--- src/rtl/paddsb_reduce_ctrl.sv ---
// paddsb_reduce_ctrl
//   Accumulates a burst of packed 4x4-bit signed words into a per-lane
//   saturating sum (PADDSB-style) and hands the result to a consumer.
//
//   Ports
//     clk, rst              clock, synchronous active-high reset
//     start, len            burst request (len words), accepted only in IDLE
//     busy                  high whenever not IDLE
//     in_valid/in_ready     input word handshake, in_data = 4 packed lanes
//     out_valid/out_ready   result handshake
//     out_data              saturated lane sums, held until the next start
//     out_sat               sticky per-lane overflow flags (bit n = lane n)

// One lane: signed 4-bit add clamped to [-8, 7].
module paddsb_lane (
    input  logic [3:0] a,
    input  logic [3:0] b,
    output logic [3:0] sum,
    output logic       ovf
);
    logic [3:0] raw;

    assign raw = a + b;
    // Overflow only when both operands share a sign the result lost.
    assign ovf = (a[3] == b[3]) && (raw[3] != a[3]);
    assign sum = ovf ? (a[3] ? 4'b1000 : 4'b0111) : raw;
endmodule

module paddsb_reduce_ctrl #(
    parameter int LEN_W = 4
) (
    input  logic             clk,
    input  logic             rst,
    input  logic             start,
    input  logic [LEN_W-1:0] len,
    output logic             busy,
    input  logic             in_valid,
    input  logic [15:0]      in_data,
    output logic             in_ready,
    output logic             out_valid,
    output logic [15:0]      out_data,
    output logic [3:0]       out_sat,
    input  logic             out_ready
);
    localparam int NUM_LANES = 4;
    localparam int LANE_W    = 4;

    // One-hot so the handshake outputs are direct state flop bits.
    typedef enum logic [2:0] {
        IDLE  = 3'b001,
        ACCUM = 3'b010,
        DONE  = 3'b100
    } state_t;

    state_t                              state;
    logic [NUM_LANES-1:0][LANE_W-1:0]    acc;
    logic [NUM_LANES-1:0][LANE_W-1:0]    in_lanes;
    logic [NUM_LANES-1:0][LANE_W-1:0]    sum;
    logic [NUM_LANES-1:0]                ovf;
    logic [NUM_LANES-1:0]                sat;
    logic [LEN_W-1:0]                    cnt;

    assign in_lanes = in_data;

    genvar gi;
    generate
        for (gi = 0; gi < NUM_LANES; gi++) begin : g_lane
            paddsb_lane u_lane (
                .a   (acc[gi]),
                .b   (in_lanes[gi]),
                .sum (sum[gi]),
                .ovf (ovf[gi])
            );
        end
    endgenerate

    always_ff @(posedge clk) begin
        if (rst) begin
            state <= IDLE;
            acc   <= '0;
            sat   <= '0;
            cnt   <= '0;
        end else begin
            case (state)
                IDLE: begin
                    if (start) begin
                        acc   <= '0;
                        sat   <= '0;
                        cnt   <= len;
                        state <= (len == '0) ? DONE : ACCUM;
                    end
                end
                ACCUM: begin
                    if (in_valid) begin
                        acc <= sum;
                        sat <= sat | ovf;
                        cnt <= cnt - LEN_W'(1);
                        // This transfer is the last one of the burst.
                        if (cnt == LEN_W'(1))
                            state <= DONE;
                    end
                end
                DONE: begin
                    if (out_ready)
                        state <= IDLE;
                end
                default: state <= IDLE;
            endcase
        end
    end

    assign busy      = ~state[0];
    assign in_ready  = state[1];
    assign out_valid = state[2];
    assign out_data  = acc;
    assign out_sat   = sat;
endmodule

--- config.mk ---
export PLATFORM = ihp-sg13g2
export DESIGN_NAME = paddsb_reduce_ctrl
export DESIGN_NICKNAME = d
export VERILOG_FILES = /design/src/rtl/paddsb_reduce_ctrl.sv
export SDC_FILE = /design/constraint.sdc
export NUM_CORES = 1
export LEC_CHECK = 0
export ABC_AREA = 1
export BUFFER_PORTS_ARGS = -buffer_cell sg13g2_buf_1
export CAP_MARGIN = 20
export CORE_ASPECT_RATIO = 1.2
export CORE_MARGIN = 24
export CORE_UTILIZATION = 40
export DETAILED_ROUTE_END_ITERATION = 16
export PLACE_DENSITY = 0.65
export SYNTH_ARGS = -nofsm -noshare
export SYNTH_HDL_FRONTEND = slang
export SYNTH_SLANG_ARGS = --single-unit
--- constraint.sdc ---
create_clock -name clk -period 1.1 [get_ports clk]
set_input_delay 0.22 -clock clk [delete_from_list [all_inputs] [get_ports clk]]
set_output_delay 0.22 -clock clk [all_outputs]
set_load 0.01 [all_outputs]
==> results of run 1 <==
[cells by family (layout without fill, tap and decap cells)]
group | after synthesis | after routing
compound gates | 53 | 53
xor+xnor | 8 | 8
buf+inv | 26 | 122
flops | 27 | 27
other cells | 1 | 27
simple gates | 138 | 138
[registers in the layout, summed over array words and instances, names as in the netlist]
name      cells
out_data     16
state         3
cnt           4
out_sat       4
[per-stage QoR]
stage,worst slack [ps],instances
after global routing,-184,375
after floorplan,4.95,279
final,-105,375
after global placement,-23.2,363
after detailed placement,-113,363
after CTS,-88.9,373
[per-layer routing]
metal | share of wire | GRT usage | vias to the layer above | routed length (um)
Metal2 | 0.56 | 0.129 | 790 | 3900
Metal5 | 0 | 0 | - | 0
Metal4 | 0.0072 | 0 | 0 | 50
Metal3 | 0.43 | 0.0775 | 12 | 2960
Metal1 | - | - | 1065 | -
[report_power, final]
| part | internal [mW] | switching, mW |
|---|---|---|
| sequential | 1.86 | 0.211 |
| clock | 0.172 | 0.224 |
| combinational | 1.14 | 1.32 |
[final cells by class]
class                      instances  area (um^2)
clock inverter                     1         5.44
timing repair buffer              97          798
sequential                        27         1330
inverter                          19          129
clock buffer                       5         72.6
tie                               27          196
fill                             488         3410
multi-input combinational        199         1870
[worst min path at each step]
stage | from | slack, ps | end
global route | rst | 220 | state[2]
finish | rst | 220 | state[2]
global placement | out_sat[3] | 280 | out_sat[3]
floorplan | rst | 280 | state[2]
CTS | rst | 210 | state[2]
detailed placement | out_sat[3] | 290 | out_sat[3]
[placed cells by master, fill, tap and decap left out, drive strengths merged, types with 8 or more instances in the layout]
master,synthesis,routed
nor2b,9,9
inv,19,20
buf,7,102
nor2,28,28
a21oi,29,29
dfrbpq,27,27
tiehi,1,27
nand2,55,55
nand3,22,22
o21ai,20,20
or2,8,8
[what timing repair did]
| item | in CTS | in global routing |
|---|---|---|
| gates resized for setup | 12 | 21 |
| cloned | 0 | 0 |
| endpoints found under the setup margin | 25 | 27 |
| setup buffers | 5 | 2 |
| pin swaps | 11 | 15 |
[worst max-delay path, cell delays in order (launching register included)]
cell and delay (ps):
dfrbpq_2 200, inv_4 30, nand3_1 100, buf_8 110
inv_8 20, nor2_2 30, nor2_2 120, buf_1 110
inv_2 50, buf_8 90, a21oi_2 80, nor2_2 40
nor3_1 90
==> impl_metrics.prom, run 1 <==
# TYPE chip_impl_metric gauge
chip_impl_info{name="cell_with_the_most_instances_after_synthesis",value="nand2_1"} 1
chip_impl_metric{name="fp.dieW",unit="um"} 131
chip_impl_metric{name="worst_pin_slew",unit="ps"} 321
chip_impl_metric{name="postPlaceCellArea",unit="um^2"} 4100
chip_impl_metric{name="rows",unit=""} 25
chip_impl_metric{name="die_height",unit="um"} 148
chip_impl_metric{name="number_of_antenna_cells_inserted",unit=""} 0
chip_impl_metric{name="synth-compound-area-share",unit=""} 0.150
chip_impl_metric{name="placeableCoreArea",unit="um^2"} 7800
chip_impl_metric{name="leakage",unit="nW"} 226
chip_impl_metric{name="clk-insertion-delay-late",unit="ps"} 200
chip_impl_metric{name="place.gp.congestion",unit=""} 0.519
chip_impl_metric{name="fin_util",unit=""} 0.563
chip_impl_metric{name="finalHoldViolations",unit=""} 0
chip_impl_info{name="failing_checks",value="negative setup slack"} 1
chip_impl_metric{name="clock.fmax",unit="MHz"} 830
chip_impl_metric{name="cts-hold-fix-buffers",unit=""} 0
chip_impl_metric{name="area_growth",unit="%"} 33.1
chip_impl_metric{name="htreeDepth",unit=""} 2
chip_impl_metric{name="netlist_area",unit="um^2"} 3300
chip_impl_info{name="reg2reg_to",value="cnt[2]"} 1
chip_impl_metric{name="ir_drop",unit="uV"} 14700
chip_impl_metric{name="initial_antenna_violation_count",unit=""} 0
chip_impl_metric{name="hold_path_depth",unit=""} 2
chip_impl_metric{name="clkSlewWorstSetupHoldPaths",unit="ps"} 50
chip_impl_metric{name="timing.final.ws_setup",unit="ps"} -105
chip_impl_metric{name="critical_path_peak_fanout",unit=""} 7
chip_impl_metric{name="pwr_density_cell",unit="nW/um^2"} 1120
chip_impl_metric{name="yosys.area_share.simple",unit=""} 0.341
chip_impl_metric{name="setup_total_negative_slack",unit="ps"} -1310
chip_impl_metric{name="route.detailed.wl_per_inst",unit="um"} 18.4
chip_impl_info{name="synth_ff_type",value="dfrbpq_1"} 1
chip_impl_metric{name="drt_pass1_iterations",unit=""} 4
chip_impl_info{name="run_status",value="finished with violations"} 1
chip_impl_metric{name="grt_pass1_wl",unit="mm"} 11.2
chip_impl_metric{name="cts.sinks",unit=""} 27
chip_impl_metric{name="vias",unit=""} 1867
chip_impl_info{name="worstSetupEndpointType",value="register"} 1
chip_impl_metric{name="synth_sequential_area_ratio",unit=""} 0.401
chip_impl_metric{name="max_fanout_violation_count",unit=""} 0
chip_impl_metric{name="drv.max_cap_violation_count",unit=""} 0
chip_impl_metric{name="detailed_place_hpwl",unit="mm"} 5.67
chip_impl_metric{name="nets",unit=""} 401
chip_impl_metric{name="finalWirelength",unit="mm"} 6.91
chip_impl_metric{name="nWellTaps",unit=""} 0
chip_impl_metric{name="layout_worst_path_cycle_share",unit=""} 1.10
chip_impl_metric{name="finalInstanceArea",unit="um^2"} 4390
chip_impl_metric{name="period_needed",unit="ps"} 1200
chip_impl_metric{name="detail_route.drc_violations",unit=""} 0
chip_impl_metric{name="synthesis.area_per_instance",unit="um^2"} 13.1
chip_impl_metric{name="drv_slew",unit=""} 0
chip_impl_metric{name="slew_headroom",unit=""} 0.872
chip_impl_metric{name="detailedRoute.firstIterationViolations",unit=""} 108
chip_impl_info{name="synthTopCellsByArea",value="dfrbpq_1 40%, nand2_1 12%, a21oi_1 8.0%, nand3_1 6.0%, nor2_1 5.7%"} 1
chip_impl_info{name="netlist.top_cell.by_area",value="dfrbpq_1"} 1
chip_impl_metric{name="die-area",unit="um^2"} 19300
chip_impl_metric{name="fin_worst_skew",unit="ps"} 3.89
chip_impl_info{name="critPathLaunchType",value="register"} 1
chip_impl_metric{name="worstRegToRegCells",unit=""} 12
chip_impl_metric{name="final.hold.worst_slack",unit="ps"} 217
chip_impl_info{name="cts_tree",value="built"} 1
chip_impl_metric{name="synth_top_area_share",unit=""} 0.401
chip_impl_metric{name="effective_utilization_at_floorplan",unit=""} 0.423
chip_impl_info{name="crit_path_start",value="state[0]"} 1
chip_impl_metric{name="max-clock-path-buffers",unit=""} 2
chip_impl_metric{name="ioPinCount",unit=""} 48
chip_impl_metric{name="regToRegSetupSlack",unit="ps"} -100
chip_impl_metric{name="critPathArrivalTime",unit="ps"} 1270
chip_impl_metric{name="yosysWarningCount",unit=""} 1
chip_impl_info{name="criticalPathCategory",value="reg2reg"} 1
chip_impl_metric{name="placement.io_buffers",unit=""} 47
chip_impl_info{name="cts_root_buffer",value="buf_4"} 1
chip_impl_metric{name="final-setup-viol-count",unit=""} 22
chip_impl_metric{name="largest_net_degree_at_the_start_of_global_routing",unit=""} 9
chip_impl_metric{name="vias_per_cell",unit=""} 4.98
chip_impl_info{name="rsz0062_at_grt",value="true"} 1
chip_impl_metric{name="grt_util_overall",unit=""} 0.0500
chip_impl_info{name="timing.hold.worst.class",value="in2reg"} 1
chip_impl_metric{name="grt_pass1_vias",unit=""} 1958
chip_impl_metric{name="crit_required",unit="ps"} 1170
chip_impl_info{name="timing.critical_path.to",value="cnt[2]"} 1
chip_impl_metric{name="layout-drive-gt1-share",unit=""} 0.141
chip_impl_info{name="worst_r2r_startpoint",value="state[0]"} 1
chip_impl_metric{name="synth.mux.area_fraction",unit=""} 0
chip_impl_metric{name="tritoncts.num_buffers",unit=""} 5
chip_impl_metric{name="finalPower",unit="mW"} 4.92
chip_impl_metric{name="post_synthesis_xor_xnor_area_fraction",unit=""} 0.0352
chip_impl_info{name="ys_top_cells_by_count",value="54 x nand2_1, 29 x a21oi_1, 27 x dfrbpq_1, 26 x nor2_1, 22 x nand3_1"} 1
chip_impl_metric{name="ant_nets",unit=""} 0
chip_impl_metric{name="netlist-cell-type-count",unit=""} 26
chip_impl_metric{name="post_synth_inst_count",unit=""} 253
chip_impl_metric{name="grt_overflow",unit=""} 0
chip_impl_info{name="synth_comb_area_leader",value="simple AND/OR/NAND/NOR gates"} 1
chip_impl_metric{name="postSynthRegisterBits",unit=""} 27
No activity file was read; power rests on OpenSTA's default activity.
==> run 2: changes to the inputs <==
CORE_ASPECT_RATIO = 1.25   (was 1.2)
SETUP_SLACK_MARGIN = 0.3   (was unset)
==> run 2 against run 1 <==
Against the previous run: core utilization is 0.91 points lower; combinational power up 7%; routed wire length increased by 1.0%; first-iteration DRC count is 34% lower; flip-flop and latch count stayed put; via count decreased by 2.4%; critical endpoint is now out_data[3]; count of clock-buffer cells in the layout did not move; cell count down 2.1%; the run still ends with negative setup slack unresolved.
==> impl_metrics.prom, run 2 (same netlist as run 1, synthesis figures left out) <==
# TYPE chip_impl_metric gauge
chip_impl_info{name="run_status",value="finished with violations"} 1
chip_impl_info{name="failing_checks",value="negative setup slack"} 1
chip_impl_metric{name="largest_register_ff_count",unit=""} 16
chip_impl_metric{name="die_height",unit="um"} 150
chip_impl_metric{name="nWellTaps",unit=""} 0
chip_impl_metric{name="worst_path_largest_cell_delay",unit="ps"} 200
chip_impl_metric{name="place.gp.congestion",unit=""} 0.496
chip_impl_info{name="worstSetupEndpointType",value="register"} 1
chip_impl_metric{name="finalInstanceArea",unit="um^2"} 4420
chip_impl_metric{name="setup_total_negative_slack",unit="ps"} -1250
chip_impl_info{name="most_common_cell_after_layout_fill_and_taps_aside",value="buf_1"} 1
chip_impl_metric{name="comb_power_share",unit=""} 0.515
chip_impl_info{name="crit_path_cell_trace",value="inv_4, nand3_1, buf_8, o21ai_1, nor2_2, buf_8, nand2_2, buf_8, nand2_2, nand2_1, nor2b_1"} 1
chip_impl_metric{name="sequentialPowerShare",unit=""} 0.411
chip_impl_metric{name="largest_net_degree_at_the_start_of_global_routing",unit=""} 9
chip_impl_metric{name="finalHoldViolations",unit=""} 0
chip_impl_metric{name="switching_power",unit="mW"} 1.77
chip_impl_metric{name="grt_pass1_wl",unit="mm"} 11.2
chip_impl_metric{name="cts-hold-fix-buffers",unit=""} 0
chip_impl_metric{name="finalPower",unit="mW"} 5.11
chip_impl_metric{name="timing.final.ws_setup",unit="ps"} -94.5
chip_impl_metric{name="clock.fmax",unit="MHz"} 837
chip_impl_metric{name="grt_overflow",unit=""} 0
chip_impl_metric{name="critical_path_peak_fanout",unit=""} 6
chip_impl_metric{name="ioPinCount",unit=""} 48
chip_impl_metric{name="nets",unit=""} 393
chip_impl_metric{name="drt_pass1_iterations",unit=""} 4
chip_impl_metric{name="switching_share",unit=""} 0.347
chip_impl_metric{name="max-clock-path-buffers",unit=""} 2
chip_impl_metric{name="fin_worst_skew",unit="ps"} 4.39
chip_impl_metric{name="cts.sinks",unit=""} 27
chip_impl_info{name="criticalPathCategory",value="reg2reg"} 1
chip_impl_metric{name="number_of_antenna_cells_inserted",unit=""} 0
chip_impl_info{name="cts_tree",value="built"} 1
chip_impl_metric{name="ir_drop",unit="uV"} 9040
chip_impl_metric{name="drv.max_cap_violation_count",unit=""} 0
chip_impl_metric{name="clkPwrFrac",unit=""} 0.074
chip_impl_info{name="crit_path_start",value="state[0]"} 1
chip_impl_info{name="critPathLaunchType",value="register"} 1
chip_impl_metric{name="critPathArrivalTime",unit="ps"} 1270
chip_impl_metric{name="die-area",unit="um^2"} 19300
chip_impl_metric{name="ant_nets",unit=""} 0
chip_impl_metric{name="period_needed",unit="ps"} 1190
chip_impl_info{name="worst_r2r_startpoint",value="state[0]"} 1
chip_impl_metric{name="area_growth",unit="%"} 33.8
chip_impl_info{name="cts_root_buffer",value="buf_4"} 1
chip_impl_metric{name="initial_antenna_violation_count",unit=""} 0
chip_impl_metric{name="worst_pin_slew",unit="ps"} 313
chip_impl_metric{name="layout-drive-gt1-share",unit=""} 0.185
chip_impl_metric{name="crit_required",unit="ps"} 1180
chip_impl_metric{name="layout.cells.non_filler",unit=""} 367
chip_impl_metric{name="grt_pass1_vias",unit=""} 1922
chip_impl_metric{name="placeableCoreArea",unit="um^2"} 7970
chip_impl_info{name="timing.hold.worst.start",value="rst"} 1
chip_impl_metric{name="fp.dieW",unit="um"} 129
chip_impl_metric{name="vias",unit=""} 1823
chip_impl_metric{name="detailed_place_hpwl",unit="mm"} 5.55
chip_impl_metric{name="finalWirelength",unit="mm"} 6.98
chip_impl_metric{name="detailedRoute.firstIterationViolations",unit=""} 71
chip_impl_metric{name="p_int",unit="mW"} 3.34
chip_impl_metric{name="htreeDepth",unit=""} 2
chip_impl_metric{name="rows",unit=""} 26
chip_impl_metric{name="tritoncts.num_buffers",unit=""} 5
chip_impl_info{name="cp_common_cell",value="buf_8"} 1
chip_impl_metric{name="leakage",unit="nW"} 240
chip_impl_metric{name="dp.cells",unit=""} 351
chip_impl_metric{name="clk-insertion-delay-late",unit="ps"} 200
chip_impl_info{name="rsz0062_at_grt",value="true"} 1
chip_impl_metric{name="pwr_density_cell",unit="nW/um^2"} 1160
chip_impl_metric{name="max_fanout_violation_count",unit=""} 0
chip_impl_info{name="commonest_non_fill_non_tap_cells_in_the_layout",value="71 x buf_1, 43 x nand2_1, 27 x tiehi, 22 x nand3_1, 22 x a21oi_1"} 1
chip_impl_metric{name="grt_util_overall",unit=""} 0.0515
chip_impl_metric{name="postPlaceCellArea",unit="um^2"} 4040
chip_impl_info{name="timing.hold.worst.class",value="in2reg"} 1
chip_impl_metric{name="slew_headroom",unit=""} 0.875
chip_impl_metric{name="detail_route.drc_violations",unit=""} 0
chip_impl_metric{name="layout_worst_path_cycle_share",unit=""} 1.09
chip_impl_metric{name="vias_per_cell",unit=""} 4.97
chip_impl_info{name="worst_path_max_delay_cell",value="dfrbpq_2"} 1
chip_impl_metric{name="route.detailed.wl_per_inst",unit="um"} 19.0
chip_impl_metric{name="clkSlewWorstSetupHoldPaths",unit="ps"} 50
chip_impl_metric{name="effective_utilization_at_floorplan",unit=""} 0.414
chip_impl_metric{name="final-setup-viol-count",unit=""} 20
chip_impl_metric{name="placement.io_buffers",unit=""} 47
chip_impl_metric{name="drv_slew",unit=""} 0
-- run 2: cell count changes in the layout (fill, tap and decap cells not counted), sizes merged --
cell  previous run  this run
buf            102        94
-- run 2: final timing paths --
path / to / slack [ps] / cells after the start
max reg2reg: out_data[3] / -90 / 11
min reg2reg: out_sat[1] / 310 / 2
max: out_data[3] / -90 / 11
min: state[2] / 220 / 2
-- run 2: power groups by stage --
stage / clock [mW] / sequential [mW] / combinational, mW
after floorplan: 0 / 2.12 / 1.44
after global placement: 0 / 2.08 / 2.10
after detailed placement: 0 / 2.09 / 2.14
after CTS: 0.394 / 2.08 / 2.44
after global routing: 0.430 / 2.14 / 2.92
final: 0.379 / 2.10 / 2.63
-- run 2: final cells by class --
class	instances	area [um^2]
Inverter	19	132
Fill cell	495	3550
Multi-Input combinational cell	199	1850
Clock buffer	5	72.6
Tie cell	27	196
Clock inverter	1	5.44
Sequential cell	27	1340
Timing Repair Buffer	89	824
-- run 2: through the flow --
step                      hold slack (ps)  worst slack [ps]  utilization
after detailed placement              291             -72.2        0.507
after global placement                283             -38.4        0.507
after CTS                             210             -59.0        0.537
after floorplan                       276              44.0            -
after global routing                  227              -171        0.554
final                                 225             -94.5        0.554
-- run 2: what timing repair did --
item,in CTS,in global routing
hold endpoints to repair,0,0
endpoints found under the setup margin,30,36
pin swaps,7,9
setup buffers,9,1
gates cloned,0,0
gates resized for setup,22,26
-- run 2: critical path, delay by kind of cell, from the launching register on --
family | cells | cell delay (ps)
simple gates | 6 | 420
buf+inv | 4 | 330
flops | 1 | 200
compound gates | 1 | 140
-- run 2: metal layers --
layer | wire length [um] | GRT usage | part of all wire | vias up
Metal5 | 0 | 0 | 0 | -
Metal4 | 58 | 0 | 0.0083 | 0
Metal3 | 2900 | 0.0766 | 0.41 | 14
Metal2 | 4030 | 0.136 | 0.58 | 755
Metal1 | - | - | - | 1054
==> run 3: changes to the inputs <==
CORE_UTILIZATION = 50   (was 40)
PLACE_DENSITY = 0.78   (was 0.65)
==> run 3 against run 2 <==
Against the previous run: the run still ends with negative setup slack unresolved; global-route usage increased by 0.61 points; first-iteration DRC count increased by 69%; count of clock-buffer cells in the layout increased by 2; routed wire length decreased by 1.1%; setup slack improved by 15 ps; sequential power about the same; power decreased by 1.5%; die area decreased by 13%; via count increased by 3.7%; cell count increased by 0.82%; core utilization increased by 14 points; largest cell class unchanged; largest power group unchanged; highest routed layer unchanged.
==> impl_metrics.prom, run 3 (same netlist as run 1, synthesis figures left out) <==
# TYPE chip_impl_metric gauge
chip_impl_metric{name="timing.final.ws_setup",unit="ps"} -79.3
chip_impl_metric{name="final.hold.worst_slack",unit="ps"} 228
chip_impl_metric{name="route.layer.metal2.wl",unit="mm"} 4.07
chip_impl_metric{name="largest_net_degree_at_the_start_of_global_routing",unit=""} 9
chip_impl_metric{name="worst_path_largest_cell_delay",unit="ps"} 200
chip_impl_metric{name="slew_headroom",unit=""} 0.884
chip_impl_metric{name="pwr_density_cell",unit="nW/um^2"} 1150
chip_impl_metric{name="critPathArrivalTime",unit="ps"} 1260
chip_impl_metric{name="drt_pass1_iterations",unit=""} 4
chip_impl_metric{name="crit_required",unit="ps"} 1180
chip_impl_metric{name="vias",unit=""} 1891
chip_impl_metric{name="max-clock-path-buffers",unit=""} 2
chip_impl_info{name="failing_checks",value="negative setup slack"} 1
chip_impl_metric{name="detailedRoute.firstIterationViolations",unit=""} 120
chip_impl_metric{name="area_growth",unit="%"} 32.2
chip_impl_info{name="commonest_non_fill_non_tap_cells_in_the_layout",value="66 x buf_1, 53 x nand2_1, 29 x a21oi_1, 27 x tiehi, 22 x nand3_1"} 1
chip_impl_metric{name="cts-hold-fix-buffers",unit=""} 0
chip_impl_info{name="most_common_cell_after_layout_fill_and_taps_aside",value="buf_1"} 1
chip_impl_metric{name="detail_route.drc_violations",unit=""} 0
chip_impl_metric{name="route.detailed.wl_per_inst",unit="um"} 18.7
chip_impl_info{name="rsz0062_at_grt",value="true"} 1
chip_impl_metric{name="critical_path_buf_inv_count",unit=""} 3
chip_impl_metric{name="critical_path_peak_fanout",unit=""} 5
chip_impl_metric{name="drv_slew",unit=""} 0
chip_impl_metric{name="fin_worst_skew",unit="ps"} 5.64
chip_impl_info{name="cts_root_buffer",value="buf_4"} 1
chip_impl_metric{name="leakage",unit="nW"} 143
chip_impl_metric{name="total_metal4_wirelength_after_detailed_routing",unit="um"} 122
chip_impl_metric{name="drv.max_cap_violation_count",unit=""} 0
chip_impl_metric{name="layout-drive-gt1-share",unit=""} 0.149
chip_impl_info{name="topRoutingLayerUsed",value="Metal4"} 1
chip_impl_metric{name="finalWirelength",unit="mm"} 6.91
chip_impl_metric{name="grt_pass1_wl",unit="mm"} 11.1
chip_impl_info{name="criticalPathCategory",value="reg2reg"} 1
chip_impl_metric{name="layout_worst_path_cycle_share",unit=""} 1.07
chip_impl_metric{name="num-fill-cells",unit=""} 334
chip_impl_metric{name="number_of_antenna_cells_inserted",unit=""} 0
chip_impl_info{name="worst_path_max_delay_cell",value="dfrbpq_2"} 1
chip_impl_metric{name="die-area",unit="um^2"} 16800
chip_impl_metric{name="fp.dieW",unit="um"} 121
chip_impl_metric{name="clkSlewWorstSetupHoldPaths",unit="ps"} 50
chip_impl_metric{name="grt_overflow",unit=""} 0
chip_impl_metric{name="finalHoldViolations",unit=""} 0
chip_impl_metric{name="final-setup-viol-count",unit=""} 26
chip_impl_info{name="family_of_cells_with_the_greatest_summed_delay_on_the_critical_path",value="simple AND/OR/NAND/NOR gates"} 1
chip_impl_metric{name="htreeDepth",unit=""} 2
chip_impl_metric{name="ir_drop",unit="uV"} 10200
chip_impl_metric{name="placement.io_buffers",unit=""} 47
chip_impl_metric{name="max_fanout_violation_count",unit=""} 0
chip_impl_metric{name="largest_register_ff_count",unit=""} 16
chip_impl_metric{name="metal3RoutedLength",unit="mm"} 2.72
chip_impl_metric{name="placeableCoreArea",unit="um^2"} 6300
chip_impl_metric{name="ant_nets",unit=""} 0
chip_impl_metric{name="worst_pin_slew",unit="ps"} 292
chip_impl_metric{name="effective_utilization_at_floorplan",unit=""} 0.524
chip_impl_info{name="crit_path_cell_trace",value="inv_4, nand3_1, buf_8, o21ai_1, nor2_2, buf_8, nand3_1, nand2_1, nand2_1, nor2b_2"} 1
chip_impl_metric{name="grt_util_overall",unit=""} 0.0576
chip_impl_info{name="cts_tree",value="built"} 1
chip_impl_metric{name="clk-insertion-delay-late",unit="ps"} 200
chip_impl_metric{name="die_height",unit="um"} 139
chip_impl_metric{name="finalPower",unit="mW"} 5.04
chip_impl_metric{name="period_needed",unit="ps"} 1180
chip_impl_info{name="timing.hold.worst.class",value="in2reg"} 1
chip_impl_metric{name="fin_util",unit=""} 0.693
chip_impl_metric{name="clock.fmax",unit="MHz"} 848
chip_impl_info{name="worstSetupEndpointType",value="register"} 1
chip_impl_metric{name="tritoncts.num_buffers",unit=""} 5
chip_impl_metric{name="nets",unit=""} 394
chip_impl_metric{name="vias_per_cell",unit=""} 5.11
chip_impl_info{name="run_status",value="finished with violations"} 1
chip_impl_metric{name="initial_antenna_violation_count",unit=""} 0
chip_impl_metric{name="cts.sinks",unit=""} 27
chip_impl_info{name="critPathLaunchType",value="register"} 1
chip_impl_metric{name="grt_pass1_vias",unit=""} 1928
chip_impl_metric{name="place.gp.congestion",unit=""} 0.499
chip_impl_metric{name="nWellTaps",unit=""} 0
chip_impl_metric{name="ioPinCount",unit=""} 48
chip_impl_metric{name="detailed_place_hpwl",unit="mm"} 5.51
chip_impl_metric{name="rows",unit=""} 23
## run 3: changes by cell type in the layout (fill, tap and decap cells not counted), sizes merged
| cell | before | now |
|---|---|---|
| buf | 94 | 97 |
## run 3: power breakdown
| part | internal (mW) | total, mW | switching (mW) |
|---|---|---|---|
| logic | 1.27 | 2.55 | 1.28 |
| clock network | 0.192 | 0.409 | 0.217 |
| registers | 1.87 | 2.08 | 0.206 |
## run 3: worst register-to-register path: cells and delay by family (launching register included)
family | cells | stage delay (ps)
buffers and inverters | 3 | 250
DFF | 1 | 200
AOI/OAI and AO/OA | 1 | 130
and+or+nand+nor | 6 | 470
## run 3: final timing paths
path	from	to	slack, ps	cells past startpoint
setup reg to reg	state[0]	out_data[15]	-80	10
hold / removal	rst	state[2]	230	2
hold reg to reg	out_sat[1]	out_sat[1]	300	2
setup / recovery	state[0]	out_data[15]	-80	10
## run 3: cell type report
type                       instances  area, um^2  area share
sequential                        27        1340       0.306
timing repair buffer              90         842       0.193
multi-input combinational        199        1770       0.406
clock buffer                       7        87.1      0.0200
inverter                          19         129      0.0295
tie                               27         196      0.0449
clock inverter                     1        5.44     0.00125
## run 3: repair_timing
| action | 4_1_cts | 5_1_grt |
|---|---|---|
| setup endpoints to repair | 32 | 37 |
| setup buffers | 7 | 1 |
| resized for setup | 20 | 14 |
| pin swaps | 3 | 1 |
## run 3: through the flow
| step | setup TNS (ps) | setup WS (ps) | std cells | instance area [um^2] |
|---|---|---|---|---|
| floorplan | 0 | 44.0 | 279 | 3500 |
| global placement | -226 | -32.0 | 354 | 4050 |
| detailed placement | -1010 | -74.1 | 354 | 4050 |
| CTS | -818 | -77.3 | 369 | 4290 |
| global route | -2900 | -162 | 370 | 4370 |
| finish | -1040 | -79.3 | 370 | 4370 |
## run 3: routing by layer
| layer | up-vias | GRT usage |
|---|---|---|
| Metal1 | 1055 | - |
| Metal2 | 812 | 0.156 |
| Metal3 | 24 | 0.0817 |
| Metal4 | 0 | 0 |
| Metal5 | - | 0 |
